<file path="src/rtl/div_pkg.sv">
// Shared definitions for the sequential 2W-by-W restoring divider.
package div_pkg;

  localparam int unsigned DIV_WIDTH = 32;

  // Quotient reported whenever the true quotient cannot fit (includes divide-by-zero)
  localparam logic [DIV_WIDTH-1:0] OVF_QUOT = '1;

  typedef enum logic [1:0] {
    ST_IDLE = 2'd0,
    ST_BUSY = 2'd1,
    ST_DONE = 2'd2
  } div_state_t;

endpackage

</file>
<file path="src/rtl/div_restore_step.sv">
// One combinational restoring-division iteration: shift in the next dividend bit,
// subtract the divisor when it fits, and report the resulting quotient bit.
module div_restore_step #(
  parameter int unsigned WIDTH = 32
) (
  input  logic [WIDTH:0]   i_prem,
  input  logic             i_bit,
  input  logic [WIDTH-1:0] i_divisor,
  output logic [WIDTH:0]   o_prem,
  output logic             o_qbit
);

  logic [WIDTH+1:0] w_trial;
  logic [WIDTH+1:0] w_diff;

  // prem is always below the divisor, so its top bit is zero and the trial value
  // never exceeds WIDTH+1 significant bits; the extra bit only keeps the compare exact.
  assign w_trial = {i_prem, i_bit};
  assign w_diff  = w_trial - {2'b00, i_divisor};
  assign o_qbit  = (w_trial >= {2'b00, i_divisor});
  assign o_prem  = (WIDTH+1)'(o_qbit ? w_diff : w_trial);

endmodule

</file>
<file path="src/rtl/divider64by32_seq.sv">
// Sequential unsigned divider: 2*WIDTH-bit dividend by WIDTH-bit divisor,
// one quotient bit per cycle, valid/ready handshake on input and output.
//
// state   | meaning
// --------+---------------------------------------------------------------
// ST_IDLE | in_ready=1, waiting for an operation
// ST_BUSY | one restoring step per cycle, counter runs WIDTH-1 down to 0
// ST_DONE | out_valid=1, result held until out_ready
module divider64by32_seq
  import div_pkg::*;
#(
  parameter int unsigned WIDTH = DIV_WIDTH
) (
  input  logic               clk,
  input  logic               rst,
  input  logic               in_valid,
  output logic               in_ready,
  input  logic [2*WIDTH-1:0] dividend,
  input  logic [WIDTH-1:0]   divisor,
  output logic               out_valid,
  input  logic               out_ready,
  output logic [WIDTH-1:0]   quotient,
  output logic [WIDTH-1:0]   remainder,
  output logic               ovf,
  output logic               dbz
);

  localparam int unsigned      CW         = (WIDTH > 1) ? $clog2(WIDTH) : 1;
  localparam logic [CW-1:0]    L_CNT_LAST = CW'(WIDTH - 1);
  localparam logic [WIDTH-1:0] L_OVF_QUOT = {WIDTH{&OVF_QUOT}};

  div_state_t       r_state;
  logic [WIDTH:0]   r_prem;
  logic [WIDTH-1:0] r_shreg;
  logic [WIDTH-1:0] r_divisor;
  logic [CW-1:0]    r_cnt;
  logic             r_in_ready;
  logic             r_out_valid;
  logic [WIDTH-1:0] r_quot;
  logic [WIDTH-1:0] r_rem;
  logic             r_ovf;
  logic             r_dbz;

  logic [WIDTH-1:0] w_hi;
  logic [WIDTH-1:0] w_lo;
  logic [WIDTH:0]   w_prem_nxt;
  logic             w_qbit;

  assign w_hi = dividend[2*WIDTH-1:WIDTH];
  assign w_lo = dividend[WIDTH-1:0];

  div_restore_step #(.WIDTH(WIDTH)) u_step (
    .i_prem    (r_prem),
    .i_bit     (r_shreg[WIDTH-1]),
    .i_divisor (r_divisor),
    .o_prem    (w_prem_nxt),
    .o_qbit    (w_qbit)
  );

  always_ff @(posedge clk) begin
    if (rst) begin
      r_state     <= ST_IDLE;
      r_prem      <= '0;
      r_shreg     <= '0;
      r_divisor   <= '0;
      r_cnt       <= '0;
      r_in_ready  <= 1'b1;
      r_out_valid <= 1'b0;
      r_quot      <= '0;
      r_rem       <= '0;
      r_ovf       <= 1'b0;
      r_dbz       <= 1'b0;
    end else begin
      case (r_state)
        ST_IDLE: begin
          if (in_valid && r_in_ready) begin
            r_in_ready <= 1'b0;
            r_divisor  <= divisor;
            // High half >= divisor means the quotient needs more than WIDTH bits
            if (w_hi >= divisor) begin
              r_quot      <= L_OVF_QUOT;
              r_rem       <= w_hi;
              r_ovf       <= 1'b1;
              r_dbz       <= (divisor == '0);
              r_out_valid <= 1'b1;
              r_state     <= ST_DONE;
            end else begin
              r_prem  <= {1'b0, w_hi};
              r_shreg <= w_lo;
              r_cnt   <= L_CNT_LAST;
              r_state <= ST_BUSY;
            end
          end
        end
        ST_BUSY: begin
          // Dividend bits leave at the top while quotient bits enter at the bottom
          r_prem  <= w_prem_nxt;
          r_shreg <= {r_shreg[WIDTH-2:0], w_qbit};
          if (r_cnt == '0) begin
            r_quot      <= {r_shreg[WIDTH-2:0], w_qbit};
            r_rem       <= w_prem_nxt[WIDTH-1:0];
            r_ovf       <= 1'b0;
            r_dbz       <= 1'b0;
            r_out_valid <= 1'b1;
            r_state     <= ST_DONE;
          end else begin
            r_cnt <= r_cnt - 1'b1;
          end
        end
        ST_DONE: begin
          if (out_ready) begin
            r_out_valid <= 1'b0;
            r_in_ready  <= 1'b1;
            r_state     <= ST_IDLE;
          end
        end
        default: begin
          r_state <= ST_IDLE;
        end
      endcase
    end
  end

  assign in_ready  = r_in_ready;
  assign out_valid = r_out_valid;
  assign quotient  = r_quot;
  assign remainder = r_rem;
  assign ovf       = r_ovf;
  assign dbz       = r_dbz;

endmodule
</file>
<file path="config.mk">
export PLATFORM = ihp-sg13g2
export DESIGN_NAME = divider64by32_seq
export DESIGN_NICKNAME = d
export VERILOG_FILES = /design/src/rtl/div_pkg.sv /design/src/rtl/div_restore_step.sv /design/src/rtl/divider64by32_seq.sv
export SDC_FILE = /design/constraint.sdc
export NUM_CORES = 1
export LEC_CHECK = 0
export BUFFER_PORTS_ARGS = -buffer_cell sg13g2_buf_2
export CAP_MARGIN = 20
export CORE_ASPECT_RATIO = 0.7
export CORE_MARGIN = 20
export CORE_UTILIZATION = 24
export CTS_BUF_LIST = sg13g2_buf_16
export CTS_CLUSTER_SIZE = 7
export DETAILED_ROUTE_END_ITERATION = 7
export PLACE_DENSITY_LB_ADDON = 0.25
export SLEW_MARGIN = 25
export SYNTH_ARGS = -nofsm -noshare
export SYNTH_HDL_FRONTEND = slang
export SYNTH_SLANG_ARGS = --single-unit
</file>
<file path="constraint.sdc">
create_clock -name clk -period 4.3 [get_ports clk]
set_input_delay 0.215 -clock clk [delete_from_list [all_inputs] [get_ports clk]]
set_output_delay 0.215 -clock clk [all_outputs]
set_load 0.05 [all_outputs]
</file>
<file path="ihp-sg13g2_excerpts/config.mk">
# Some lines of ihp-sg13g2/config.mk
# The design's config.mk overrides what is set with ?=.
export DONT_USE_CELLS += \
sg13g2_lgcp_1 \
sg13g2_sighold \
sg13g2_slgcp_1 \
sg13g2_dfrbp_2
export IO_PLACER_V ?= Metal2
export IO_PLACER_H ?= Metal3
export CORE_MARGIN ?= 17.5
export PLACE_DENSITY ?= 0.65
export MIN_ROUTING_LAYER    ?= Metal2
export MAX_ROUTING_LAYER    ?= Metal5
</file>
<file path="ihp-sg13g2_excerpts/tech.lef">
# Some lines of ihp-sg13g2/lef/sg13g2_tech.lef
LAYER Metal1
  TYPE ROUTING ;
  DIRECTION HORIZONTAL ;
  PITCH 0.42 ;
  WIDTH 0.16 ;
END Metal1
LAYER Metal2
  TYPE ROUTING ;
  DIRECTION VERTICAL ;
  PITCH 0.48 ;
  WIDTH 0.20 ;
END Metal2
LAYER Metal3
  TYPE ROUTING ;
  DIRECTION HORIZONTAL ;
  PITCH 0.42 ;
  WIDTH 0.20 ;
END Metal3
LAYER Metal4
  TYPE ROUTING ;
  DIRECTION VERTICAL ;
  PITCH 0.48 ;
  WIDTH 0.20 ;
END Metal4
LAYER Metal5
  TYPE ROUTING ;
  DIRECTION HORIZONTAL ;
  PITCH 0.42 ;
  WIDTH 0.20 ;
END Metal5
# Some lines of ihp-sg13g2/lef/sg13g2_stdcell.lef
SITE CoreSite
  CLASS CORE ;
  SIZE 0.48 BY 3.78 ;
END CoreSite
</file>
<file path="ihp-sg13g2_excerpts/setRC.tcl">
# Some lines of ihp-sg13g2/setRC.tcl
# Resistance in kohm and capacitance in pF, per um of wire. Final timing uses extracted values instead.
set_layer_rc -layer Metal2 -resistance 2.53519E-03 -capacitance 1.69121E-04
set_layer_rc -layer Metal3 -resistance 1.54329E-03 -capacitance 1.82832E-04
set_layer_rc -layer Metal4 -resistance 6.31424E-04 -capacitance 1.66454E-04
set_layer_rc -layer Metal5 -resistance 6.84051E-04 -capacitance 8.57431E-05
set_wire_rc -signal -resistance 2.07259E-03 -capacitance 1.73072E-04
set_wire_rc -clock -resistance 2.48603E-03 -capacitance 1.44812E-04
</file>
<file path="ihp-sg13g2_excerpts/cells.lib">
/* Excerpt of the cell library that the flow read, with its values unchanged. Cells: for some kinds
   of gate, the type with the most total area after synthesis of the first run. Some cells of the
   worst setup path after layout of the first run are included. Delay tables are given for some arcs
   of that path. Of an arc's conditions, only those that set its delay on the path are kept.
   Everything else is left out. */
/* ihp-sg13g2/lib/sg13g2_stdcell_typ_1p20V_25C.lib */
library (sg13g2_stdcell_typ_1p20V_25C) {
  delay_model : table_lookup;
  capacitive_load_unit (1,pf);
  leakage_power_unit : "1pW";
  time_unit : "1ns";
  voltage_unit : "1V";
  input_threshold_pct_fall : 50;
  input_threshold_pct_rise : 50;
  nom_temperature : 25;
  nom_voltage : 1.2;
  output_threshold_pct_fall : 50;
  output_threshold_pct_rise : 50;
  slew_lower_threshold_pct_fall : 20;
  slew_lower_threshold_pct_rise : 20;
  slew_upper_threshold_pct_fall : 80;
  slew_upper_threshold_pct_rise : 80;
  operating_conditions (sg13g2_stdcell_typ_1p20V_25C) {
    process : 1;
    temperature : 25;
    voltage : 1.2;
  }
  lu_table_template (TIMING_DELAY_7x7ds1) {
    variable_1 : input_net_transition;
    variable_2 : total_output_net_capacitance;
  }
  cell (sg13g2_a221oi_1) {
    area : 14.5152;
    pin (Y) {
      direction : "output";
      function : "!((A1*A2)+(B1*B2)+C1)";
      timing () {
        related_pin : "B2";
        timing_sense : negative_unate;
        timing_type : combinational;
        when : "(A1 * !A2 * B1 * !C1)";
        cell_fall (TIMING_DELAY_7x7ds1) {
          index_1 ("0.0186, 0.0966, 0.174, 0.3294, 0.6408, 1.263, 2.5074");
          index_2 ("0.001, 0.0234, 0.039, 0.0648, 0.108, 0.18, 0.3");
          values ( \
            "0.0498867, 0.144557, 0.208951, 0.315094, 0.492748, 0.787983, 1.27972", \
            "0.0800068, 0.18212, 0.247017, 0.353326, 0.530963, 0.826473, 1.31815", \
            "0.100425, 0.214726, 0.282057, 0.389489, 0.567224, 0.862767, 1.35506", \
            "0.129374, 0.268733, 0.343758, 0.457696, 0.638548, 0.934714, 1.42675", \
            "0.1694, 0.353987, 0.444873, 0.575019, 0.771857, 1.07811, 1.5724", \
            "0.220905, 0.479876, 0.597688, 0.762222, 0.994104, 1.3355, 1.85523", \
            "0.286116, 0.650508, 0.818112, 1.03769, 1.33628, 1.75066, 2.34459" \
          );
        }
      }
    }
    pin (A1) {
      direction : "input";
      capacitance : 0.00296655;
    }
    pin (A2) {
      direction : "input";
      capacitance : 0.00300247;
    }
    pin (B1) {
      direction : "input";
      capacitance : 0.00292453;
    }
    pin (B2) {
      direction : "input";
      capacitance : 0.00302059;
    }
    pin (C1) {
      direction : "input";
      capacitance : 0.0028559;
    }
  }
  cell (sg13g2_dfrbpq_1) {
    area : 48.9888;
    cell_leakage_power : 510.516;
    pin (Q) {
      direction : "output";
      function : "IQ";
    }
    pin (CLK) {
      direction : "input";
      capacitance : 0.00276968;
    }
    pin (D) {
      direction : "input";
      capacitance : 0.00141962;
    }
    pin (RESET_B) {
      direction : "input";
      capacitance : 0.00508666;
    }
    ff (IQ,IQN) {
      clear : "RESET_B'";
      clocked_on : "CLK";
      next_state : "D";
    }
  }
  cell (sg13g2_nand2_1) {
    area : 7.2576;
    cell_leakage_power : 81.2456;
    pin (Y) {
      direction : "output";
      function : "!(A*B)";
    }
    pin (A) {
      direction : "input";
      capacitance : 0.00288593;
    }
    pin (B) {
      direction : "input";
      capacitance : 0.00297812;
    }
  }
  cell (sg13g2_o21ai_1) {
    area : 9.072;
    cell_leakage_power : 126.64;
    pin (Y) {
      direction : "output";
      function : "!((A1+A2)*B1)";
      timing () {
        related_pin : "A1";
        timing_sense : negative_unate;
        timing_type : combinational;
        cell_rise (TIMING_DELAY_7x7ds1) {
          index_1 ("0.0186, 0.0966, 0.174, 0.3294, 0.6408, 1.263, 2.5074");
          index_2 ("0.001, 0.0234, 0.039, 0.0648, 0.108, 0.18, 0.3");
          values ( \
            "0.0668415, 0.223627, 0.330984, 0.508018, 0.804765, 1.29807, 2.12143", \
            "0.0953483, 0.256032, 0.363672, 0.540956, 0.837477, 1.33134, 2.15476", \
            "0.113884, 0.283765, 0.391799, 0.569293, 0.86581, 1.36012, 2.18272", \
            "0.14018, 0.334521, 0.447091, 0.626565, 0.923634, 1.41808, 2.24234", \
            "0.177062, 0.419033, 0.545726, 0.737104, 1.04045, 1.5361, 2.35958", \
            "0.230108, 0.545586, 0.69841, 0.92049, 1.25197, 1.76604, 2.59242", \
            "0.311662, 0.729801, 0.929623, 1.20332, 1.59581, 2.17108, 3.04503" \
          );
        }
      }
    }
    pin (A1) {
      direction : "input";
      capacitance : 0.00337155;
    }
    pin (A2) {
      direction : "input";
      capacitance : 0.0033406;
    }
    pin (B1) {
      direction : "input";
      capacitance : 0.00320963;
    }
  }
}
</file>
Yosys cells after proc, flatten, opt, wreduce, memory -nomap -nowiden
Index checks and enable logic that the tools add are counted.
Word-level totals
  logic and storage cells: 74
  output and inout bits: 68
  flip-flop bits (word level): 172
Operators by class
  muxes and demuxes: 37
  $lt $le $gt $ge: 2
  reduce and logical (&&, ||, !) cells: 14
  add/sub/neg operators: 2
  equal/unequal tests: 8
Operators by type and width (number)
  32-bit 2-to-1 mux: 8
  32-bit one-hot mux with 2 select lines: 3
  33-bit 2-to-1 mux: 3
  33-bit one-hot mux with 2 select lines: 1
  34-bit by 32-bit >= comparator with 1-bit output: 1
  33-bit by 32-bit subtractor with 33-bit output: 1
  32-bit >= comparator: 1
  32-bit zero test: 1
  5-bit 2-to-1 mux: 3
  2-bit != test (second input constant): 6
  5-bit one-hot mux with 2 select lines: 1
  1-bit 2-to-1 mux: 9
  3-bit AND reduction: 3
  2-bit 2-to-1 mux: 4
  4-bit AND reduction: 2
  1-bit one-hot mux with 2 select lines: 3
  2-bit one-hot mux with 3 select lines: 1
  5-bit zero test: 1
  5-bit AND reduction: 1
  5-bit by 1-bit subtractor with 5-bit output (second input constant): 1
  2-bit nonzero test: 2
  1-bit one-hot mux with 3 select lines: 1
  3-bit nonzero test: 1
  2-bit by 1-bit equality test with 1-bit output (second input constant): 1
  4 further kinds: 4

Depth between registers and ports, before layout
Gate-level depths: netlist of the first run.
  depth after elaboration: 4
  mapped depth: 18
  gate-level depth less buffers: 13

Hierarchy
Synthesis of the first run repeated with hierarchy kept, for this count alone.
Second synthesis, totals
  cell total of the unflattened synthesis: 1428
  area total of the unflattened synthesis: 20747.3 um^2
Modules (own cells, without submodules)
  divider64by32_seq: instances 1, cells an instance 1051, seq. area each 8426.1 um^2, area each 16888.2 um^2
  div_restore_step: instances 1, cells an instance 377, seq. area each 0.0 um^2, area each 3859.0 um^2

Least setup slack after synthesis of the first run
OpenSTA, ideal clock, no wires.
  path kind: register to register
  start point: register r_prem[2]
  end point: register r_rem[19] (netlist: remainder[19])
  clock period less this slack: 2207 ps
  data required time: 4173 ps
  slack: 2093 ps
  stages on the path, launching flop included: 19
  data arrival time: 2081 ps
  path through: dfrbpq_1 buf_8 nor2b_2 a221oi_1 a221oi_1 buf_4 a221oi_1 buf_4 or3_2 a22oi_1 o21ai_1 nand4_1 buf_4 buf_4 nand4_1 xor2_1 o21ai_1 nand2_1 a21oi_1
On the way
  longest elaborated chain between the ends: 4
  elaborated cells between the ends (all ways): 5
  classes of those cells: 1 x add/sub; 1 x order compare; 3 x mux
Ends and longest elaborated chain
  from (decl): line divider64by32_seq.sv:33  | logic [WIDTH:0] r_prem;
  from (signal assigned): line divider64by32_seq.sv:88  | r_prem <= {1'b0, w_hi};
  from (signal assigned): line divider64by32_seq.sv:97  | r_prem <= w_prem_nxt;
  33-bit by 32-bit subtractor with 33-bit output or 34-bit by 32-bit >= comparator with 1-bit output (tied branches): line div_restore_step.sv:19, div_restore_step.sv:20
  33-bit 2-to-1 mux *: line div_restore_step.sv:21  | assign o_prem = (WIDTH+1)'(o_qbit ? w_diff : w_trial);
  32-bit 2-to-1 mux *: line divider64by32_seq.sv:99  | if (r_cnt == '0) begin
  32-bit one-hot mux with 2 select lines *: line divider64by32_seq.sv:74  | case (r_state)
  to (signal assigned): line divider64by32_seq.sv:82  | r_rem <= w_hi;
  to (signal assigned): line divider64by32_seq.sv:101  | r_rem <= w_prem_nxt[WIDTH-1:0];
  to (decl): line divider64by32_seq.sv:40  | logic [WIDTH-1:0] r_rem;
Mark *: on every way between the ends. The rest lies on a longest branch, timed or not. The select of a mux whose other input is x is not followed.
A chain may end at the register's enable or synchronous reset.

Worst setup path in the final report of the first run
  start point: register r_shreg[31]
  end point: register r_prem[27]
On the way
  longest elaborated chain between the ends: 3
  elaborated cells between the ends (all ways): 4
  classes of those cells: 1 x add/sub; 1 x order compare; 2 x mux
Ends and longest elaborated chain
  from (decl): line divider64by32_seq.sv:34  | logic [WIDTH-1:0] r_shreg;
  from (signal assigned): line divider64by32_seq.sv:89  | r_shreg <= w_lo;
  from (signal assigned): line divider64by32_seq.sv:98  | r_shreg <= {r_shreg[WIDTH-2:0], w_qbit};
  33-bit by 32-bit subtractor with 33-bit output or 34-bit by 32-bit >= comparator with 1-bit output (tied branches): line div_restore_step.sv:19, div_restore_step.sv:20
  33-bit 2-to-1 mux *: line div_restore_step.sv:21
  33-bit one-hot mux with 2 select lines *: line divider64by32_seq.sv:74
Mark *: on every way between the ends. The rest lies on a longest branch, timed or not.

Use of the excerpt's cells after synthesis of the first run
Cells by type
  dfrbpq_1: number 172, total area 8426.1 um^2
  nand2_1: number 259, total area 1879.7 um^2
  o21ai_1: number 147, total area 1333.6 um^2
  a221oi_1: number 28, total area 406.4 um^2
  types not in the excerpt (35): number 840, total area 7944.9 um^2
  total: number 1446, total area 19990.7 um^2

Cell delays on the worst setup path of the routed design of the first run
With extracted wires. A load is pins plus wire; the timer also models wire resistance, so a delay can differ from the table's value at that load.
Start of the path
  path kind: register to register
  clock arrival at the launching flip-flop: 0.2940 ns
Arcs
  dfrbpq_1: arc CLK to Q, edges rise to fall, wire delay to the input 0.0000 ns, input transition 0.0212 ns, fanout 3, load 0.0146 pF, arc delay 0.1888 ns, arrival at the output 0.4829 ns
  nand2b_2: arc A_N to Y, edges fall to fall, wire delay to the input 0.0001 ns, input transition 0.0530 ns, fanout 4, load 0.0207 pF, arc delay 0.1458 ns, arrival at the output 0.6288 ns
  a221oi_1: arc B1 to Y, edges fall to rise, wire delay to the input 0.0003 ns, input transition 0.0787 ns, fanout 1, load 0.0047 pF, arc delay 0.1492 ns, arrival at the output 0.7782 ns
  a221oi_1: arc B2 to Y, edges rise to fall, wire delay to the input 0.0000 ns, input transition 0.1263 ns, fanout 6, load 0.0416 pF, arc delay 0.2702 ns, arrival at the output 1.0484 ns
  a221oi_1: arc A2 to Y, edges fall to rise, wire delay to the input 0.0019 ns, input transition 0.2745 ns, fanout 5, load 0.0310 pF, arc delay 0.4681 ns, arrival at the output 1.5184 ns
  or3_2: arc A to X, edges rise to rise, wire delay to the input 0.0003 ns, input transition 0.4426 ns, fanout 3, load 0.0206 pF, arc delay 0.2563 ns, arrival at the output 1.7750 ns
  a22oi_1: arc B1 to Y, edges rise to fall, wire delay to the input 0.0004 ns, input transition 0.0657 ns, fanout 4, load 0.0208 pF, arc delay 0.1432 ns, arrival at the output 1.9186 ns
  o21ai_1: arc A1 to Y, edges fall to rise, wire delay to the input 0.0003 ns, input transition 0.1837 ns, fanout 3, load 0.0115 pF, arc delay 0.1962 ns, arrival at the output 2.1151 ns
  nand4_1: arc C to Y, edges rise to fall, wire delay to the input 0.0001 ns, input transition 0.1548 ns, fanout 7, load 0.0400 pF, arc delay 0.4373 ns, arrival at the output 2.5525 ns
  buf_1: arc A to X, edges fall to fall, wire delay to the input 0.0003 ns, input transition 0.4546 ns, fanout 8, load 0.0474 pF, arc delay 0.2647 ns, arrival at the output 2.8175 ns
  buf_1: arc A to X, edges fall to fall, wire delay to the input 0.0013 ns, input transition 0.1544 ns, fanout 7, load 0.0277 pF, arc delay 0.1675 ns, arrival at the output 2.9863 ns
  nand3_1: arc A to Y, edges fall to rise, wire delay to the input 0.0002 ns, input transition 0.0928 ns, fanout 1, load 0.0062 pF, arc delay 0.0670 ns, arrival at the output 3.0536 ns
  xnor2_1: arc B to Y, edges rise to fall, wire delay to the input 0.0001 ns, input transition 0.0665 ns, fanout 1, load 0.0053 pF, arc delay 0.0772 ns, arrival at the output 3.1308 ns
  o21ai_1: arc A2 to Y, edges fall to rise, wire delay to the input 0.0001 ns, input transition 0.0580 ns, fanout 2, load 0.0085 pF, arc delay 0.1273 ns, arrival at the output 3.2582 ns
  mux2_1: arc A1 to X, edges rise to rise, wire delay to the input 0.0000 ns, input transition 0.1212 ns, fanout 1, load 0.0031 pF, arc delay 0.1210 ns, arrival at the output 3.3793 ns
  and2_1: arc B to X, edges rise to rise, wire delay to the input 0.0000 ns, input transition 0.0361 ns, fanout 1, load 0.0021 pF, arc delay 0.0812 ns, arrival at the output 3.4605 ns
End of the path
  data arrival time: 3.4605 ns
  data required time: 4.4802 ns
  slack: 1.0197 ns

==> run_results.csv, run 1 <==
group,metric,value,unit
worst_setup_path,reg2reg_from,"r_shreg[31]$_SDFFE_PP0P_",
power,pwr-share-comb,23.2,%
floorplan,floorplan.rows,63,
timing,slew_headroom,77.0,%
yosys,syn_area_per_cell,13.8,um2
worst_setup_path,path_common_cell,"a221oi_1",
timing,fin_setup_tns,0,ps
cells_and_area,layout_common_cells,"nand2_1, dfrbpq_1, tiehi",
timing,fin_crit_sh,76.3,%
min_path,min-delay-start,"divisor[5]",
floorplan,die_area,108000,um2
worst_setup_path,endpoint_kind,"flip-flop",
detailed_routing,drt_iter0_markers,605,
clocking,clkLatencyLatePin,300,ps
yosys,yosysSeqAreaShare,42.2,%
timing,fin_ws,1020,ps
power,switching_share,27.0,%
power,internal-power,0.00465,W
min_path,hold_class,"in2reg",
worst_setup_path,path_cells,"nand2b_2 -> a221oi_1 -> a221oi_1 -> a221oi_1 -> or3_2 -> a22oi_1 -> o21ai_1 -> nand4_1 -> buf_1 -> buf_1 -> nand3_1 -> xnor2_1 -> o21ai_1 -> mux2_1 -> and2_1",
placed_design,place.gp.congestion,0.474,
timing,hold_viol,0,
detailed_routing,avgViaCountPerCell,5.77,
clocking,postCtsSetupBuffers,0,
run_status,violations,"fanout limit",
power,vdd_drop_max,4.32,mV
cells_and_area,diodes,0,
floorplan,dieWidth,385,um
floorplan,io_pins,168,
placed_design,place_ws,996,ps
detailed_routing,drcViolationCount,0,
grt,grt_pass1_wl,79.5,mm
yosys,netlist_instances,1446,
cells_and_area,instances_no_fill,1840,
grt,grt-ovfl-total,0,
detailed_routing,wire_per_inst,28.9,um
timing,finalMaxSlewViolations,0,
clocking,path_clk_slew,20,ps
worst_setup_path,startpoint_type,"flip-flop",
detailed_routing,drtAntennaViolNets,0,
grt,gr-usage-metal2,15.0,%
flow_run,cap_violations,0,
cells_and_area,drive_gt1_share,12.3,%
timing,tightest_slew,576,ps
grt,grt_max_degree,17,
power,power_density,258,nW/um2
floorplan,coreArea,82100,um2
detailed_routing,vias,10613,
worst_setup_path,critical_path.top_delay_family,"compound AO/OA/AOI/OAI gates",
power,pwr-share-clk,36.5,%
grt,grt.total_usage,6.34,%
timing,timing.hold.ws,122,ps
cells_and_area,nets,1930,
worst_setup_path,startpoint,"r_shreg[31]$_SDFFE_PP0P_",
cells_and_area,n_fill_cell,5646,
timing,drv_fanout,1,
clocking,cts_buffer_depth,3,
grt,grt_antenna_before_repair,0,
placed_design,dp_cells,1779,
worst_setup_path,critPathSlowestCell,"a221oi_1",
timing,max_clock_freq,305,MHz
grt,use_metal4,0.0502,%
yosys,ys_seq_elements,172,
detailed_routing,wl_metal3,24.1,mm
clocking,numCtsBuffers,49,
timing,skew,9.21,ps
yosys,netlist_area,20000,um2
worst_setup_path,path_buf_inv,2,
cells_and_area,final_common_cell,"nand2_1",
detailed_routing,wl_metal4,802,um
timing,fin_crit,3280,ps
placed_design,placed_cell_area,22400,um2
yosys,yosysTopAreaCell,"dfrbpq_1",
yosys,ys_warn_count,1,
grt,metal3_usage,10.7,%
clocking,cts.hold.buffers_added,0,
yosys,synth.distinct_cells,39,
clocking,cts_tree,"done",
detailed_routing,firstDrtPassIters,4,
clocking,cts_resized,0,
detailed_routing,wl_metal2,28.3,mm
placed_design,port_buffers,167,
timing,rsz0062_at_grt,"no",
power,p_leak,3680,nW
detailed_routing,wirelength,53.2,mm
worst_setup_path,cp.required,4480,ps
yosys,yosys-top-cells-area,"dfrbpq_1, nand2_1, o21ai_1, a21oi_1, nor2_1",
timing,setup_viol,0,
floorplan,nWellTaps,0,
worst_setup_path,slowest_delay,470,ps
clocking,h-tree-depth,5,
clocking,clkSinkCount,172,
yosys,synth_top_area_share,42.2,%
floorplan,die_h,281,um
cells_and_area,fin_area,24700,um2
run_status,status,"complete, but fails checks",
grt,global_route.peak_usage_layer,"Metal2",
worst_setup_path,worst_ep_arrival_time,3460,ps
worst_setup_path,setup.worst_path.class,"reg2reg",
clocking,root_buffer,"buf_16",
worst_setup_path,cp_max_fo,8,
floorplan,initial_core_util,24.4,%
cells_and_area,syn2layout_area_growth,23.6,%
placed_design,dp_hpwl,43.6,mm
power,netSwitchingPower,0.00172,W
power,power_frac_seq,40.3,%
grt,grt_pass1_vias,11118,
-- power by group through the flow --
stage / logic (W) / registers [W] / clock network [W]
finish: 0.00148 / 0.00257 / 0.00232
global route: 0.00164 / 0.00259 / 0.00243
CTS: 0.00148 / 0.00257 / 0.00236
detailed placement: 0.00147 / 0.00259 / 0
global placement: 0.00147 / 0.00258 / 0
floorplan: 0.000998 / 0.00268 / 0
-- final cells by class --
type	count	area [um2]	share of cell area, %
multi-input cells	1071	9970	40.3
flip-flops and latches	172	8430	34.1
repair buffers	271	2270	9.18
clock buffers	49	2220	8.99
tie cells	172	1250	5.05
inverters	93	512	2.07
clock inverters	12	65.3	0.264
-- registers in the layout, summed over array words and instances, names as in the netlist --
| register | cells |
|---|---|
| r_divisor | 32 |
| r_shreg | 32 |
| remainder | 32 |
| in_ready | 1 |
| out_valid | 1 |
| ovf | 1 |
| dbz | 1 |
| r_state | 2 |
| r_prem | 33 |
| r_cnt | 5 |
| quotient | 32 |
-- kinds of logic after synthesis --
group                     share of synthesized area (%)
buffers and inverters                              7.93
AOI/OAI and AO/OA                                  16.5
and+or+nand+nor                                    27.0
other                                            0.0363
DFF                                                42.2
muxes                                              2.01
xor gates and xnor gates                           4.36
-- worst reg2reg max path, delay by kind of cell (launching register included) --
| family | cells | stage delay (ps) |
|---|---|---|
| compound gates | 6 | 1360 |
| simple gates | 5 | 1000 |
| buf+inv | 2 | 430 |
| flops | 1 | 190 |
| mux | 1 | 120 |
| xor+xnor | 1 | 80 |
-- path summary, 6_finish.rpt --
kind | slack, ps | depth (start not counted) | end
max | 1020 | 15 | r_prem[27]$_SDFFE_PP0P_
min | 120 | 3 | r_divisor[5]$_SDFFE_PP0P_
max reg2reg | 1020 | 15 | r_prem[27]$_SDFFE_PP0P_
min reg2reg | 280 | 2 | quotient[9]$_SDFFE_PP0P_
-- cells in the mapped netlist, drive strengths merged --
cell    instances
and4            2
nand3          70
or2             5
xnor2          32
a21o           10
a22oi          10
nand2         259
xor2           28
a21oi         144
nand2b         48
and2           18
buf           109
inv            93
nor2b          63
dfrbpq        172
nand4          13
mux2           22
a221oi         28
tiehi           1
o21ai         147
or3             4
or4             2
nor4           26
nor3           26
nor2          106
nand3b          3
and3            5
-- metal layers --
metal,part of all wire (%),vias up
Metal2,53,4851
Metal3,45,183
Metal5,0.085,-
Metal4,1.5,6
Metal1,-,5573
-- through the flow --
step | total power, W | util (%)
floorplan | 0.00367 | -
global placement | 0.00406 | 27.3
detailed placement | 0.00406 | 27.3
CTS | 0.00641 | 30.1
global route | 0.00666 | 30.1
finish | 0.00637 | 30.1
(Power assumes the default switching activity.)
==> run 2, diff against run 1 <==
==> constraint.sdc (replaced) <==
create_clock -name clk -period 2.9 [get_ports clk]
set_input_delay 0.145 -clock clk [delete_from_list [all_inputs] [get_ports clk]]
set_output_delay 0.145 -clock clk [all_outputs]
set_load 0.05 [all_outputs]
==> run_results.csv, run 2 (same netlist as run 1, synthesis figures left out) <==
group,metric,value,unit
clocking,cts_tree,"done",
clocking,h-tree-depth,5,
worst_setup_path,path_depth,14,
timing,fin_crit,2670,ps
grt,grt_antenna_before_repair,0,
cells_and_area,largest_reg_flops,33,
power,power_density,379,nW/um2
worst_setup_path,r2r_cells,16,
clocking,root_buffer,"buf_16",
worst_setup_path,endpoint_kind,"flip-flop",
detailed_routing,drtAntennaViolNets,0,
worst_setup_path,path_common_cell,"nor4_1",
worst_setup_path,critPathSlowestCell,"nor4_1",
placed_design,port_buffers,167,
detailed_routing,avgViaCountPerCell,5.65,
placed_design,dp_cells,1805,
run_status,status,"complete, but fails checks",
cells_and_area,diodes,0,
timing,rsz0062_at_grt,"no",
clocking,clkSinkCount,172,
worst_setup_path,reg2reg_from,"r_prem[2]$_SDFFE_PP0P_",
run_status,violations,"fanout limit",
floorplan,initial_core_util,24.4,%
floorplan,floorplan.rows,63,
worst_setup_path,rr_endpoint,"remainder[22]$_SDFFE_PP0P_",
power,p_total,0.00950,W
worst_setup_path,rrSetupSlack,380,ps
floorplan,die_area,108000,um2
cells_and_area,drive_gt1_share,13.0,%
timing,tightest_slew,428,ps
timing,slew_headroom,82.9,%
cells_and_area,layout_common_cells,"nand2_1, buf_2, dfrbpq_1, tiehi, o21ai_1",
placed_design,place_ws,-89.4,ps
detailed_routing,wirelength,53.4,mm
grt,grt_pass1_wl,80.3,mm
worst_setup_path,setup.worst_path.class,"in2reg",
timing,fin_ws,227,ps
cells_and_area,syn2layout_area_growth,25.3,%
detailed_routing,firstDrtPassIters,5,
cells_and_area,instances_no_fill,1871,
timing,fin_crit_sh,92.2,%
clocking,cts.hold.buffers_added,3,
cells_and_area,n_fill_cell,5639,
detailed_routing,wl_metal3,23.9,mm
grt,grt-ovfl-total,0,
worst_setup_path,critical_path.top_delay_family,"simple AND/OR/NAND/NOR gates",
worst_setup_path,slowest_delay,370,ps
worst_setup_path,worst_ep_arrival_time,2840,ps
cells_and_area,largest-register,"r_prem",
timing,timing.hold.ws,56.6,ps
detailed_routing,drt_iter0_markers,530,
clocking,postCtsSetupBuffers,0,
detailed_routing,drcViolationCount,0,
floorplan,die_h,281,um
grt,grt_max_degree,17,
min_path,min_to,"r_divisor[28]$_SDFFE_PP0P_",
worst_setup_path,startpoint_type,"input port",
timing,skew,6.10,ps
timing,finalMaxSlewViolations,0,
clocking,path_clk_slew,20,ps
min_path,min-delay-start,"divisor[28]",
worst_setup_path,cp.required,3070,ps
placed_design,place.gp.congestion,0.472,
worst_setup_path,path_cells,"buf_2 -> xor2_1 -> nor4_1 -> nand4_1 -> nor4_1 -> nand2b_1 -> a221oi_1 -> nor4_1 -> o21ai_1 -> a21oi_1 -> nor2_1 -> buf_1 -> nand2_1 -> a21oi_1",
flow_run,cap_violations,0,
detailed_routing,wl_metal2,28.6,mm
cells_and_area,final_util,30.5,%
power,p_leak,3660,nW
cells_and_area,final_common_cell,"nand2_1",
clocking,cts_buffer_depth,3,
clocking,numCtsBuffers,49,
worst_setup_path,path_buf_inv,2,
detailed_routing,vias,10572,
clocking,cts_resized,0,
timing,hold_viol,0,
min_path,hold-path-cell-count,3,
min_path,hold_class,"in2reg",
grt,grt.total_usage,6.38,%
grt,grt_pass1_vias,11167,
timing,setup_viol,0,
detailed_routing,wire_per_inst,28.5,um
cells_and_area,nets,1961,
floorplan,dieWidth,385,um
timing,drv_fanout,1,
clocking,clkLatencyLatePin,300,ps
worst_setup_path,cp_max_fo,7,
floorplan,coreArea,82100,um2
power,vdd_drop_max,24.6,mV
floorplan,nWellTaps,0,
timing,max_clock_freq,374,MHz
floorplan,io_pins,168,
placed_design,dp_hpwl,43.8,mm
detailed_routing,wl_metal4,866,um
[run 2: power by group]
part	internal, W	switching, W	total (W)
clock network	0.00246	0.000979	0.00344
logic	0.000852	0.00139	0.00225
registers	0.00364	0.000178	0.00381
total	0.00695	0.00255	0.00950
[run 2: worst max-delay path by stage]
stage / end / slack (ps) / start
CTS: remainder[24]$_SDFFE_PP0P_ / 260 / divisor[23]
floorplan: remainder[19]$_SDFFE_PP0P_ / 690 / r_prem[2]$_SDFFE_PP0P_
global placement: remainder[24]$_SDFFE_PP0P_ / -80 / divisor[23]
detailed placement: remainder[24]$_SDFFE_PP0P_ / -90 / divisor[23]
finish: remainder[24]$_SDFFE_PP0P_ / 230 / divisor[23]
global route: remainder[22]$_SDFFE_PP0P_ / 40 / r_prem[2]$_SDFFE_PP0P_
[run 2: worst min-delay path, cell delays in order]
cell	delay (ps)
buf_2	80
nand2_1	40
a21oi_1	50
[run 2: final cells by class]
class	instances	area [um2]	share of cell area [%]
multi-input cells	1071	9970	39.8
flip-flops and latches	172	8430	33.6
repair buffers	302	2600	10.4
clock buffers	49	2220	8.87
tie cells	172	1250	4.98
inverters	93	512	2.04
clock inverters	12	65.3	0.261
[run 2: metal layers]
layer   track usage (%)  up-vias  share of wire [%]
Metal3             10.6      140                 45
Metal5                0        -                  0
Metal2             15.3     4799                 54
Metal1                -     5633                  -
Metal4          0.00386        0                1.6
[run 2: stage by stage]
step,TNS [ps],instance area [um2]
floorplan,0,21200
global placement,-248,22700
detailed placement,-380,22700
CTS,0,25000
global route,0,25000
finish,0,25000
==> run 3, diff against run 2 <==
==> constraint.sdc (replaced) <==
create_clock -name clk -period 2.65 [get_ports clk]
set_input_delay 0.1325 -clock clk [delete_from_list [all_inputs] [get_ports clk]]
set_output_delay 0.1325 -clock clk [all_outputs]
set_load 0.05 [all_outputs]
==> run_results.csv, run 3 (same netlist as run 1, synthesis figures left out) <==
group,metric,value,unit
run_status,status,"complete, but fails checks",
run_status,violations,"fanout limit",
clocking,path_clk_slew,20,ps
clocking,numCtsBuffers,49,
cells_and_area,largest-register,"r_prem",
worst_setup_path,r2r_cells,17,
grt,grt_max_degree,17,
floorplan,initial_core_util,24.4,%
power,power_density,415,nW/um2
power,power_frac_seq,39.7,%
worst_setup_path,startpoint,"r_shreg[31]$_SDFFE_PP0P_",
timing,slew_headroom,84.3,%
cells_and_area,instances_no_fill,1892,
power,vdd_drop_max,4.79,mV
power,switching_share,27.0,%
worst_setup_path,startpoint_type,"flip-flop",
min_path,hold_class,"in2reg",
grt,grt-ovfl-total,0,
placed_design,dp_hpwl,44.6,mm
cells_and_area,nets,1982,
timing,hold_viol,0,
detailed_routing,wirelength,54.0,mm
placed_design,place_ws,-159,ps
grt,grt.total_usage,6.47,%
timing,fin_crit_sh,93.3,%
cells_and_area,seq_area,8430,um2
power,netSwitchingPower,0.00283,W
worst_setup_path,endpoint_kind,"flip-flop",
detailed_routing,vias,10774,
power,pwr-share-comb,24.4,%
clocking,clkSinkCount,172,
worst_setup_path,rr_endpoint,"remainder[28]$_SDFFE_PP0P_",
floorplan,dieWidth,385,um
detailed_routing,wire_per_inst,28.6,um
timing,fin_crit,2470,ps
floorplan,die_area,108000,um2
power,internal-power,0.00765,W
placed_design,dp_cells,1817,
clocking,h-tree-depth,5,
detailed_routing,avgViaCountPerCell,5.69,
grt,grt_pass1_vias,11360,
timing,finalMaxSlewViolations,0,
cells_and_area,fin_area,25300,um2
worst_setup_path,setup.worst_path.class,"reg2reg",
floorplan,nWellTaps,0,
min_path,min_to,"r_divisor[10]$_SDFFE_PP0P_",
clocking,root_buffer,"buf_16",
worst_setup_path,rrSetupSlack,180,ps
timing,fin_ws,177,ps
cells_and_area,multi_input_area,10000,um2
floorplan,coreArea,82100,um2
detailed_routing,drt_iter0_markers,698,
cells_and_area,layout_common_cells,"nand2_1, buf_2, dfrbpq_1, tiehi, o21ai_1",
detailed_routing,drcViolationCount,0,
cells_and_area,diodes,0,
placed_design,port_buffers,167,
worst_setup_path,reg2reg_from,"r_shreg[31]$_SDFFE_PP0P_",
placed_design,place.gp.congestion,0.488,
cells_and_area,drive_gt1_share,13.4,%
placed_design,placed_cell_area,22800,um2
timing,drv_fanout,1,
power,p_leak,3650,nW
cells_and_area,syn2layout_area_growth,26.3,%
detailed_routing,firstDrtPassIters,4,
cells_and_area,final_common_cell,"nand2_1",
power,pwr-share-clk,35.9,%
clocking,cts_tree,"done",
min_path,hold-path-cell-count,3,
floorplan,io_pins,168,
grt,grt_pass1_wl,81.3,mm
grt,grt_antenna_before_repair,0,
worst_setup_path,worst_ep_arrival_time,2650,ps
flow_run,cap_violations,0,
timing,max_clock_freq,404,MHz
worst_setup_path,cp.required,2830,ps
clocking,clkLatencyLatePin,300,ps
floorplan,die_h,281,um
timing,skew,5.56,ps
detailed_routing,drtAntennaViolNets,0,
worst_setup_path,cp_max_fo,5,
timing,tightest_slew,394,ps
clocking,cts_buffer_depth,3,
min_path,min-delay-start,"divisor[10]",
timing,setup_viol,0,
floorplan,floorplan.rows,63,
cells_and_area,largest_reg_flops,33,
cells_and_area,n_fill_cell,5621,
==> run 3: changes by cell type in the layout (fill, tap and decap cells not counted), sizes merged <==
cell / previous run / this run
buf: 346 / 367
==> run 3: final cells by class <==
class / count / area share (%)
Multi-Input combinational cell: 1071 / 39.6
Sequential cell: 172 / 33.4
Clock buffer: 49 / 8.80
Tie cell: 172 / 4.94
Inverter: 93 / 2.03
Clock inverter: 12 / 0.259
Timing Repair Buffer: 323 / 11.0
==> run 3: worst max-delay path, stage by stage (launching register included) <==
cell	delay [ps]
dfrbpq_1	170
nand2b_2	130
a221oi_1	140
a221oi_1	110
buf_1	120
buf_1	130
nor4_1	240
nor4_1	120
o21ai_1	110
buf_2	140
buf_1	100
a21oi_1	60
o21ai_1	170
xor2_1	170
nand3_1	100
nor2b_1	90
a21oi_1	120
mux2_1	130
==> run 3: metal layers <==
layer   wire length [um]  GRT usage, %  part of all wire (%)  vias to the layer above
Metal3             24100          10.6                    45                      150
Metal5                 0             0                     0                        -
Metal2             29100          15.7                    54                     4937
Metal4               810       0.00386                   1.5                        0
Metal1                 -             -                     -                     5687
==> run 3: worst max-delay path by stage <==
stage	cells past startpoint	end
final	17	remainder[28]$_SDFFE_PP0P_
after global routing	16	remainder[19]$_SDFFE_PP0P_
after CTS	15	r_prem[31]$_SDFFE_PP0P_
after detailed placement	14	quotient[21]$_SDFFE_PP0P_
after global placement	14	remainder[25]$_SDFFE_PP0P_
after floorplan	18	remainder[19]$_SDFFE_PP0P_
==> run 3: stage by stage <==
stage | hold WS (ps) | total power (W) | utilization (%) | setup TNS (ps)
6_report | 46.1 | 0.0105 | 30.8 | 0
5_1_grt | 11.9 | 0.0110 | 30.8 | -15.6
4_1_cts | 2.08 | 0.0105 | 30.6 | 0
3_5_place_dp | 280 | 0.00670 | 27.7 | -8870
3_3_place_gp | 276 | 0.00668 | 27.7 | -1530
2_1_floorplan | 238 | 0.00596 | - | 0
==> run 3: power groups by stage <==
stage	combinational [W]	clock (W)	sequential [W]
3_5_place_dp	0.00251	0	0.00419
6_report	0.00256	0.00377	0.00416
2_1_floorplan	0.00162	0	0.00434
3_3_place_gp	0.00250	0	0.00419
5_1_grt	0.00284	0.00394	0.00420
4_1_cts	0.00253	0.00381	0.00417
==> run 3: what timing repair did <==
action / in CTS / in global routing
pin swaps: 1 / 7
endpoints found under the setup margin: 1 / 71
hold buffers: 5 / 0
hold endpoints to repair: 5 / 0
gates resized for setup: 0 / 4
setup buffers: 0 / 9
